$ cat config.mk
export PLATFORM = ihp-sg13g2
export DESIGN_NAME = serial_adder
export DESIGN_NICKNAME = d
export VERILOG_FILES = /design/src/rtl/serial_adder_pkg.sv /design/src/rtl/serial_adder_full_adder_cell.sv /design/src/rtl/serial_adder.sv
export SDC_FILE = /design/constraint.sdc
export NUM_CORES = 1
export LEC_CHECK = 0
export BUFFER_PORTS_ARGS = -buffer_cell sg13g2_buf_2
export CAP_MARGIN = 20
export CORE_AREA = 20 20 123 126
export DETAILED_ROUTE_END_ITERATION = 6
export DIE_AREA = 0 0 143 146
export SLEW_MARGIN = 10
export SYNTH_ARGS = -nofsm -noshare
export SYNTH_HDL_FRONTEND = slang
export SYNTH_SLANG_ARGS = --single-unit
$ cat constraint.sdc
create_clock -name clk -period 1.4 [get_ports clk]
set_input_delay 0.07 -clock clk [delete_from_list [all_inputs] [get_ports clk]]
set_output_delay 0.07 -clock clk [all_outputs]
set_load 0.005 [all_outputs]
$ cat src/rtl/serial_adder_pkg.sv
// Shared definitions for the bit-serial adder: FSM state encoding and the
// default operand width.
package serial_adder_pkg;

  localparam int DEFAULT_WIDTH = 8;

  typedef enum logic [1:0] {
    IDLE  = 2'd0,
    SHIFT = 2'd1,
    DONE  = 2'd2
  } state_t;

endpackage

$ cat src/rtl/serial_adder_full_adder_cell.sv
// One-bit full-adder cell; the only arithmetic element of the serial adder.
module full_adder_cell (
  input  logic a,
  input  logic b,
  input  logic cin,
  output logic s,
  output logic co
);

  // Sum and majority carry of the three input bits.
  always_comb begin
    s  = a ^ b ^ cin;
    co = (a & b) | (a & cin) | (b & cin);
  end

endmodule

$ cat src/rtl/serial_adder.sv
// Bit-serial adder: sums two WIDTH-bit operands LSB-first through a single
// full-adder cell and a carry flip-flop, with valid/ready handshakes on both
// the operand and result sides.
// Optional feature: define SERIAL_ADDER_SUB_EN to add the sub port, which turns
// the block into a serial subtractor (a - b - cin, cout = borrow).
module serial_adder
  import serial_adder_pkg::*;
#(
  parameter int WIDTH = DEFAULT_WIDTH
) (
  input  logic             clk,
  input  logic             rst_n,
  input  logic             in_valid,
  output logic             in_ready,
  input  logic [WIDTH-1:0] a,
  input  logic [WIDTH-1:0] b,
  input  logic             cin,
`ifdef SERIAL_ADDER_SUB_EN
  input  logic             sub,
`endif
  output logic             out_valid,
  input  logic             out_ready,
  output logic [WIDTH-1:0] sum,
  output logic             cout,
  output logic             busy
);

  localparam int CW = (WIDTH > 1) ? $clog2(WIDTH) : 1;
  localparam logic [CW-1:0] LAST_CNT = CW'(WIDTH - 1);

  state_t           state;
  state_t           state_next;
  logic             accept;

  logic [WIDTH-1:0] a_sr;
  logic [WIDTH-1:0] b_sr;
  // Only the upper WIDTH-1 result bits need to be held between shifts; the
  // final sum bit comes straight from the cell on the last SHIFT edge.
  logic [WIDTH-2:0] sum_sr;
  logic [WIDTH-1:0] sum_next;
  logic             carry;
  logic [CW-1:0]    cnt;
  logic             last_bit;

  logic [WIDTH-1:0] b_load;
  logic             carry_load;
  logic             cout_next;

  logic             fa_s;
  logic             fa_co;

  full_adder_cell u_cell (
    .a   (a_sr[0]),
    .b   (b_sr[0]),
    .cin (carry),
    .s   (fa_s),
    .co  (fa_co)
  );

  assign sum_next = {fa_s, sum_sr};
  assign last_bit = (cnt == LAST_CNT);

`ifdef SERIAL_ADDER_SUB_EN
  logic sub_q;

  // Subtraction is a + ~b + ~cin; the final carry is inverted into a borrow.
  assign b_load     = sub ? ~b : b;
  assign carry_load = cin ^ sub;
  assign cout_next  = fa_co ^ sub_q;
`else
  assign b_load     = b;
  assign carry_load = cin;
  assign cout_next  = fa_co;
`endif

  // State register.
  always_ff @(posedge clk or negedge rst_n) begin
    if (!rst_n) begin
      state <= IDLE;
    end else begin
      // NOTE: sequential state uses non-blocking assignments so every
      // register samples pre-edge values regardless of statement order.
      state <= state_next;
    end
  end

  // Next-state logic and handshake/status decode from the state register.
  always_comb begin
    // NOTE: every output of this block gets a default first, so no path
    // through the case statement can leave a latch behind.
    state_next = state;
    in_ready   = 1'b0;
    out_valid  = 1'b0;
    busy       = 1'b1;
    accept     = 1'b0;
    case (state)
      IDLE: begin
        in_ready = 1'b1;
        busy     = 1'b0;
        accept   = in_valid;
        if (in_valid) state_next = SHIFT;
      end
      SHIFT: begin
        if (last_bit) state_next = DONE;
      end
      DONE: begin
        out_valid = 1'b1;
        if (out_ready) state_next = IDLE;
      end
      default: begin
        state_next = IDLE;
      end
    endcase
  end

  // Datapath: operand capture, one-bit-per-cycle shifting, result register.
  always_ff @(posedge clk or negedge rst_n) begin
    if (!rst_n) begin
      // NOTE: this block holds only flip-flops (no memory array), so every
      // one is reset; an aborted operation can never leak a partial result.
      a_sr   <= '0;
      b_sr   <= '0;
      sum_sr <= '0;
      carry  <= 1'b0;
      cnt    <= '0;
      sum    <= '0;
      cout   <= 1'b0;
`ifdef SERIAL_ADDER_SUB_EN
      sub_q  <= 1'b0;
`endif
    end else if (accept) begin
      a_sr   <= a;
      b_sr   <= b_load;
      carry  <= carry_load;
      cnt    <= '0;
`ifdef SERIAL_ADDER_SUB_EN
      sub_q  <= sub;
`endif
    end else if (state == SHIFT) begin
      a_sr   <= a_sr >> 1;
      b_sr   <= b_sr >> 1;
      sum_sr <= sum_next[WIDTH-1:1];
      carry  <= fa_co;
      cnt    <= cnt + CW'(1);
      if (last_bit) begin
        sum  <= sum_next;
        cout <= cout_next;
      end
    end
  end

endmodule

# Word-level counts from Yosys, hierarchy flattened
# Cells that the tools add are included.
# word_totals
reg_bits	38
elab_cells	44
# op_classes
add_sub_neg	1
n_eq_ne	6
n_mux	16
n_bitwise	8
reduce_logical	5
# op_table
cell	count
$mux 8	4
$mux 1	6
$mux 2	3
$mux 3	2
$ne 2x2->1 const B	3
$pmux 2 s3	1
$reduce_and 3->1	2
$add 3x1->3 const B	1
$and 1x1->1	3
$eq 3x3->1 const B	1
$eq 2x1->1 const B	1
$eq 2x2->1 const B	1
$logic_not 2->1	1
$or 1x1->1	2
$reduce_and 2->1	1
$reduce_bool 2->1	1
$xor 1x1->1	2
$not 1->1	1

# Logic depth before layout (Yosys ltp)
# Gate-level depths: netlist of the first run.
# logic_depth
depth_word	5
mapped_depth	5

# Modules after synthesis
# Synthesis of the first run repeated with hierarchy kept, for this count alone.
# hier_totals
cells_unflattened	138
hier_area_um2	3049.4
# by_module_without_submodules
module	n_inst	cells_per_inst	area_each_um2	seq_area_each_um2
serial_adder	1	133	2996.8	1861.6
full_adder_cell	1	5	52.6	0.0

# Least setup slack after synthesis of the first run
# Ideal clock, no wire load.
# synth_timing
path_type	register to register
start	register cnt[0]
end	register sum[7]
setup_ns	0.122
arrival_time_ns	0.700
slack_ns	0.578
path_stages_with_launch	5
path_buffers	1
synth_period_minus_slack_ns	0.822
path_cell_list	dfrbpq_1 nand2_1 nor4_2 buf_8 mux2_1
# synth_between
elab_chain_len	2
# synth_rtl
item	line	rtl
start, declared	serial_adder.sv:42	logic [CW-1:0] cnt;
start signal, assigned	serial_adder.sv:144	cnt <= cnt + CW'(1);
$eq 3x3->1	serial_adder.sv:61	assign last_bit = (cnt == LAST_CNT);
$reduce_and 3->1 (no line)	--	
end signal, assigned	serial_adder.sv:146	sum <= sum_next;
end, declared	serial_adder.sv:23	output logic [WIDTH-1:0] sum,
# Every way passes these cells.
# A chain may end at the register's enable or synchronous reset.

# Final worst setup path of the first run
# layout_timing
start	register state[1]
end	output busy
# layout_between
elab_chain_len	2
# layout_rtl
item	line	rtl
start, declared	serial_adder.sv:31	state_t state;
start signal, assigned	serial_adder.sv:83	state <= state_next;
$logic_not 2->1	serial_adder.sv:96	case (state)
$mux 1	serial_adder.sv:96	
end, declared	serial_adder.sv:25	output logic busy
# Every way passes these cells.

==> results of run 1 <==
## cell families (layout without fill, tap and decap cells)
| kind of cell | count (synthesis) | in the layout | synth area share, % |
|---|---|---|---|
| XOR/XNOR | 2 | 2 | 0.931 |
| AND/OR/NAND/NOR | 22 | 22 | 6.81 |
| AO/OA/AOI/OAI | 52 | 52 | 16.2 |
| buffers and inverters | 18 | 69 | 5.93 |
| flip-flops | 38 | 38 | 59.7 |
| multiplexers | 18 | 18 | 10.5 |
## registers in the layout, indices dropped and copies added, names as in the netlist
signal	count
a_sr	8
b_sr	8
sum	8
sum_sr	7
cnt	3
state	2
carry	1
cout	1
## worst max-delay path by stage
| stage | slack, ns | from | cells after the start | end |
|---|---|---|---|---|
| 2_1_floorplan | 0.58 | cnt[0] | 4 | sum[7] |
| 3_3_place_gp | 0.32 | state[0] | 4 | sum[1] |
| 3_5_place_dp | 0.29 | state[0] | 4 | sum[4] |
| 4_1_cts | 0.21 | state[1] | 5 | busy |
| 5_1_grt | 0.11 | state[1] | 5 | busy |
| 6_report | 0.25 | state[1] | 5 | busy |
## power by group
group | total [mW] | switching [mW] | internal (mW)
Combinational | 0.914 | 0.410 | 0.504
Clock | 0.472 | 0.232 | 0.239
Sequential | 2.34 | 0.210 | 2.13
Total | 3.73 | 0.852 | 2.88
## stage by stage
| stage | power [mW] | hold WS (ns) |
|---|---|---|
| finish | 3.73 | 0.0190 |
| global route | 3.93 | 0.0115 |
| CTS | 3.77 | 0.0153 |
| detailed placement | 3.29 | 0.246 |
| global placement | 3.27 | 0.248 |
| floorplan | 3.02 | 0.167 |
## synth_stat cells
cell type  number  area share (%)
or2_1           1            0.29
a22oi_1        18             6.3
buf_8           2             1.5
dfrbpq_1       38              60
nand2_1         1            0.23
buf_4           4             1.9
nor4_2          1            0.70
and2_1          1            0.29
nor2b_1         3            0.87
nand3_1         3            0.87
xnor2_1         2            0.93
inv_2           1            0.23
a21oi_1         2            0.58
mux2_1         18              10
buf_1           1            0.23
inv_1           7             1.2
nand2b_1        3            0.87
o21ai_1        32             9.3
buf_2           3            0.87
nand4_1         1            0.35
and3_1          1            0.41
nor2_1          5             1.2
nor2_2          1            0.35
nor2b_2         1            0.41
## per-layer routing
| metal | vias to the layer above | part of all wire [%] | GRT usage, % |
|---|---|---|---|
| Metal3 | 14 | 48 | 6.79 |
| Metal2 | 534 | 51 | 8.37 |
| Metal5 | - | 0 | 0 |
| Metal4 | 0 | 1.2 | 0 |
| Metal1 | 672 | - | - |
## worst reg2reg max path: stages, from the launching register on
cell,delay [ns]
dfrbpq_1,0.26
inv_2,0.08
nor4_2,0.19
buf_1,0.25
mux2_1,0.21
## cell type report
type	instances	share of cell area [%]
Sequential cell	38	52.6
Timing Repair Buffer	50	11.9
Clock inverter	2	0.307
Multi-Input combinational cell	94	30.3
Clock buffer	9	3.69
Inverter	8	1.28
==> flow_summary_export.csv, run 1 <==
group,metric,value,unit
layout,instances_no_fill,201,
layout,postLayoutCoreUtil,33.8,%
placement,place_ws,0.285,ns
min_path,worstHoldStart,"b[7]",
layout,fin_area,3540,µm²
routing,wl_metal4,63,µm
timing,finalMaxSlewViolations,0,
cts,postCtsSetupBuffers,0,
routing,postRouteAntennaNets,0,
floorplan,die_h,146,µm
yosys,netlist_area,3120,µm²
global_routing,grt.total_usage,3.76,%
setup_path,slowest_delay,0.21,ns
cts,ctsHoldBuffers,0,
routing,wl_per_cell,26.9,µm
routing,via_per_inst,6.07,
floorplan,core_area,10500,µm²
global_routing,grt_pass1_vias,1324,
cts,clkTransAtPathRegs,0.04,ns
setup_path,crit_fanout,8,
setup_path,endpoint_kind,"output port",
placement,hpwlAfterDp,4.14,mm
floorplan,io_pins,33,
yosys,yosys_warnings,1,
layout,diodes,0,
outcome,status,"finished clean",
setup_path,start_kind,"flop",
routing,drc,0,
cts,cts_inserted_buffers,9,
layout,multi_input_area,1070,µm²
yosys,synth_area_per_cell,20.8,µm²
setup_path,cp.buffers_inverters,4,
timing,worst_slack,0.246,ns
routing,wl_metal2,2.74,mm
routing,route.metal3.wl,2.60,mm
timing,fin_skew,0.00283,ns
timing,fmax,867,MHz
floorplan,rows,27,
min_path,hold_end,"b_sr[7]",
setup_path,cp_slowest_cell,"dfrbpq_1",
global_routing,grt_pass1_wl,8.37,mm
floorplan,die_area,20900,µm²
timing,worst_slew_pin_slew,0.237,ns
yosys,ys_types,24,
global_routing,grt_max_degree,9,
cts,cts_resized,0,
global_routing,grt_antenna_before_repair,0,
cts,numClockSinks,38,
layout,drive_above_1_share,22.4,%
yosys,ys_ff_latch,38,
cts,clk_latency,0.22,ns
global_routing,grt_overflow,0,
floorplan,die_x,143,µm
layout,final_common_cell,"dfrbpq_1",
timing,hold_viol,0,
power,peakVddDrop,9.59,mV
cts,cts_buffer_depth,2,
setup_path,worstSetupPathType,"flop to output port",
timing,rsz0062_at_grt,"no",
setup_path,regToRegSetupSlack,0.29,ns
routing,wl,5.40,mm
setup_path,crit_required,1.33,ns
layout,fillers,689,
yosys,ys_seq_area_share,59.7,%
routing,first_pass_iters,4,
setup_path,crit_top_cell,"buf_1",
layout,layout_common_cells,"dfrbpq_1, o21ai_1, buf_2",
cts,cts_tree,"built",
setup_path,rr_endpoint,"sum[4]",
timing,slew-limit-headroom,90.6,%
placement,numPortBuffers,32,
placement,dpl.cell_count,190,
routing,vias,1220,
power,powerDensity,1050,nW/µm²
layout,seq_area,1860,µm²
floorplan,tap_cells,0,
timing,min_period_over_period,82.4,%
timing,drv_fanout,0,
yosys,syn_nets,171,
timing,setup_viol,0,
placement,post_dp_cell_area,3400,µm²
power,cellLeakagePower,448,nW
setup_path,r2r-start,"state[0]",
floorplan,start_util,29.8,%
setup_path,worstRegToRegCells,4,
setup_path,crit_family,"buffers and inverters",
setup_path,critical_path_arrival,1.08,ns
setup_path,cp_cell_sequence,"buf_1, buf_1, nor2_1, inv_1, buf_2",
routing,drt_iter0_markers,56,
flow_run,drv_cap,0,
cts,cts-htree-levels,3,
layout,fin_nets,222,
layout,syn_to_final_growth,13.6,%
placement,finalWeightedCongestion,0.508,
min_path,hp-class,"input port to flop",
yosys,syn-instance-count,150,
timing,fin_crit,1.15,ns
cts,clockRootBuffer,"buf_4",
timing,setup_tns,0,ns
min_path,hold_depth,3,
(Power assumes the default switching activity.)
==> run 2, diff against run 1 <==
==> constraint.sdc (replaced) <==
create_clock -name clk -period 1 [get_ports clk]
set_input_delay 0.05 -clock clk [delete_from_list [all_inputs] [get_ports clk]]
set_output_delay 0.05 -clock clk [all_outputs]
set_load 0.005 [all_outputs]
==> run 2 against run 1 <==
Effect of this change: non-clock buffer count grew 15; global-route usage grew 0.12 points; first-iteration DRC count rose by 23%; total power is 44% higher; register-to-register slack worse by 0.21 ns; critical endpoint is now out_valid; critical path depth decreased by 1; final area grew 4.9%; cell count grew 7.5%.
==> flow_summary_export.csv, run 2 (synthesis gave the netlist of run 1 again) <==
group,metric,value,unit
timing,slew-limit-headroom,90.5,%
power,powerDensity,1450,nW/µm²
timing,fmax,1080,MHz
placement,dpl.cell_count,201,
cts,cts_inserted_buffers,9,
timing,worst_slack,0.0726,ns
flow_run,drv_cap,0,
layout,syn_to_final_growth,19.1,%
layout,drive_above_1_share,26.4,%
timing,finalMaxSlewViolations,0,
timing,rsz0062_at_grt,"no",
cts,numClockSinks,38,
cts,clkTransAtPathRegs,0.04,ns
placement,hpwlAfterDp,4.34,mm
min_path,hp-class,"input port to flop",
timing,hold_viol,0,
setup_path,critical_path_arrival,0.88,ns
setup_path,crit_fanout,8,
floorplan,start_util,29.8,%
floorplan,tap_cells,0,
layout,layout_common_cells,"buf_2, dfrbpq_1, o21ai_1",
timing,fin_crit,0.927,ns
setup_path,endpoint_kind,"output port",
cts,cts_buffer_depth,2,
routing,drc,0,
global_routing,grt_pass1_vias,1445,
placement,finalWeightedCongestion,0.507,
global_routing,grt_pass1_wl,8.68,mm
placement,place_ws,0.0435,ns
placement,post_dp_cell_area,3500,µm²
layout,final_common_cell,"buf_2",
timing,worst_slew_pin_slew,0.237,ns
routing,wl_per_cell,25.8,µm
setup_path,start_kind,"flop",
timing,setup_tns,0,ns
timing,setup_viol,0,
layout,fin_nets,237,
timing,drv_fanout,0,
setup_path,crit_required,0.95,ns
floorplan,core_area,10500,µm²
layout,top_regs,"a_sr x8, b_sr x8, sum x8",
floorplan,io_pins,33,
routing,postRouteAntennaNets,0,
power,cellLeakagePower,441,nW
timing,fin_skew,0.00541,ns
floorplan,die_area,20900,µm²
global_routing,grt_overflow,0,
outcome,status,"finished clean",
global_routing,grt.total_usage,3.88,%
cts,cts_tree,"built",
layout,fin_area,3710,µm²
routing,drt_iter0_markers,69,
floorplan,die_x,143,µm
power,total_power,5.38,mW
routing,vias,1311,
floorplan,rows,27,
cts,clockRootBuffer,"buf_4",
layout,instances_no_fill,216,
routing,via_per_inst,6.07,
floorplan,die_h,146,µm
layout,diodes,0,
global_routing,grt_antenna_before_repair,0,
setup_path,worstSetupPathType,"flop to output port",
global_routing,grt_max_degree,9,
routing,first_pass_iters,4,
timing,min_period_over_period,92.7,%
cts,cts-htree-levels,3,
routing,wl,5.57,mm
power,peakVddDrop,11.9,mV
cts,clk_latency,0.22,ns
placement,numPortBuffers,32,
==> run 2: layout make-up <==
class                      count  area [µm²]
multi-input combinational     94        1080
sequential                    38        1870
timing repair buffer          65         582
clock buffer                   9         131
fill                         678        6770
clock inverter                 2        10.9
inverter                       8        45.4
==> run 2: final timing paths <==
check / from / to / slack, ns / cells past startpoint
worst min register to register: b_sr[6] / b_sr[6] / 0.30 / 2
min in group asynchronous: rst_n / b_sr[4] / 0.16 / 2
worst min-delay path: b[6] / b_sr[6] / 0.03 / 3
worst max-delay path: state[1] / out_valid / 0.07 / 4
worst max register to register: state[0] / sum[2] / 0.08 / 4
max in group asynchronous: rst_n / a_sr[3] / 0.63 / 2
==> run 2: per-stage QoR <==
stage / hold WS [ns] / util (%)
finish: 0.0290 / 35.4
global route: 0.0183 / 35.4
CTS: 0.0210 / 35.2
detailed placement: 0.224 / 33.4
global placement: 0.220 / 33.4
floorplan: 0.147 / -
==> run 2: report_power, final <==
group,total (mW),switching [mW],internal (mW)
Combinational,1.44,0.627,0.815
Clock,0.665,0.330,0.335
Sequential,3.27,0.275,2.99
Total,5.38,1.23,4.14
==> run 2: worst max-delay path, cell delays in order (launching register included) <==
cell,delay [ns]
dfrbpq_2,0.21
buf_4,0.12
buf_1,0.10
nor2b_2,0.13
buf_2,0.10
==> run 2: layer usage <==
layer   share of wire (%)  wire, µm  vias up  track usage [%]
Metal5                  0         0        -                0
Metal4                2.1       115        0                0
Metal3                 48      2660       22             6.95
Metal2                 50      2790      586             8.70
Metal1                  -         -      703                -
==> run 2: what timing repair did <==
item | CTS | global route
setup buffers | 0 | 2
hold buffers | 2 | 0
setup endpoints to repair | 3 | 17
pin swaps | 0 | 2
hold endpoints to repair | 2 | 0
gates resized for setup | 4 | 5
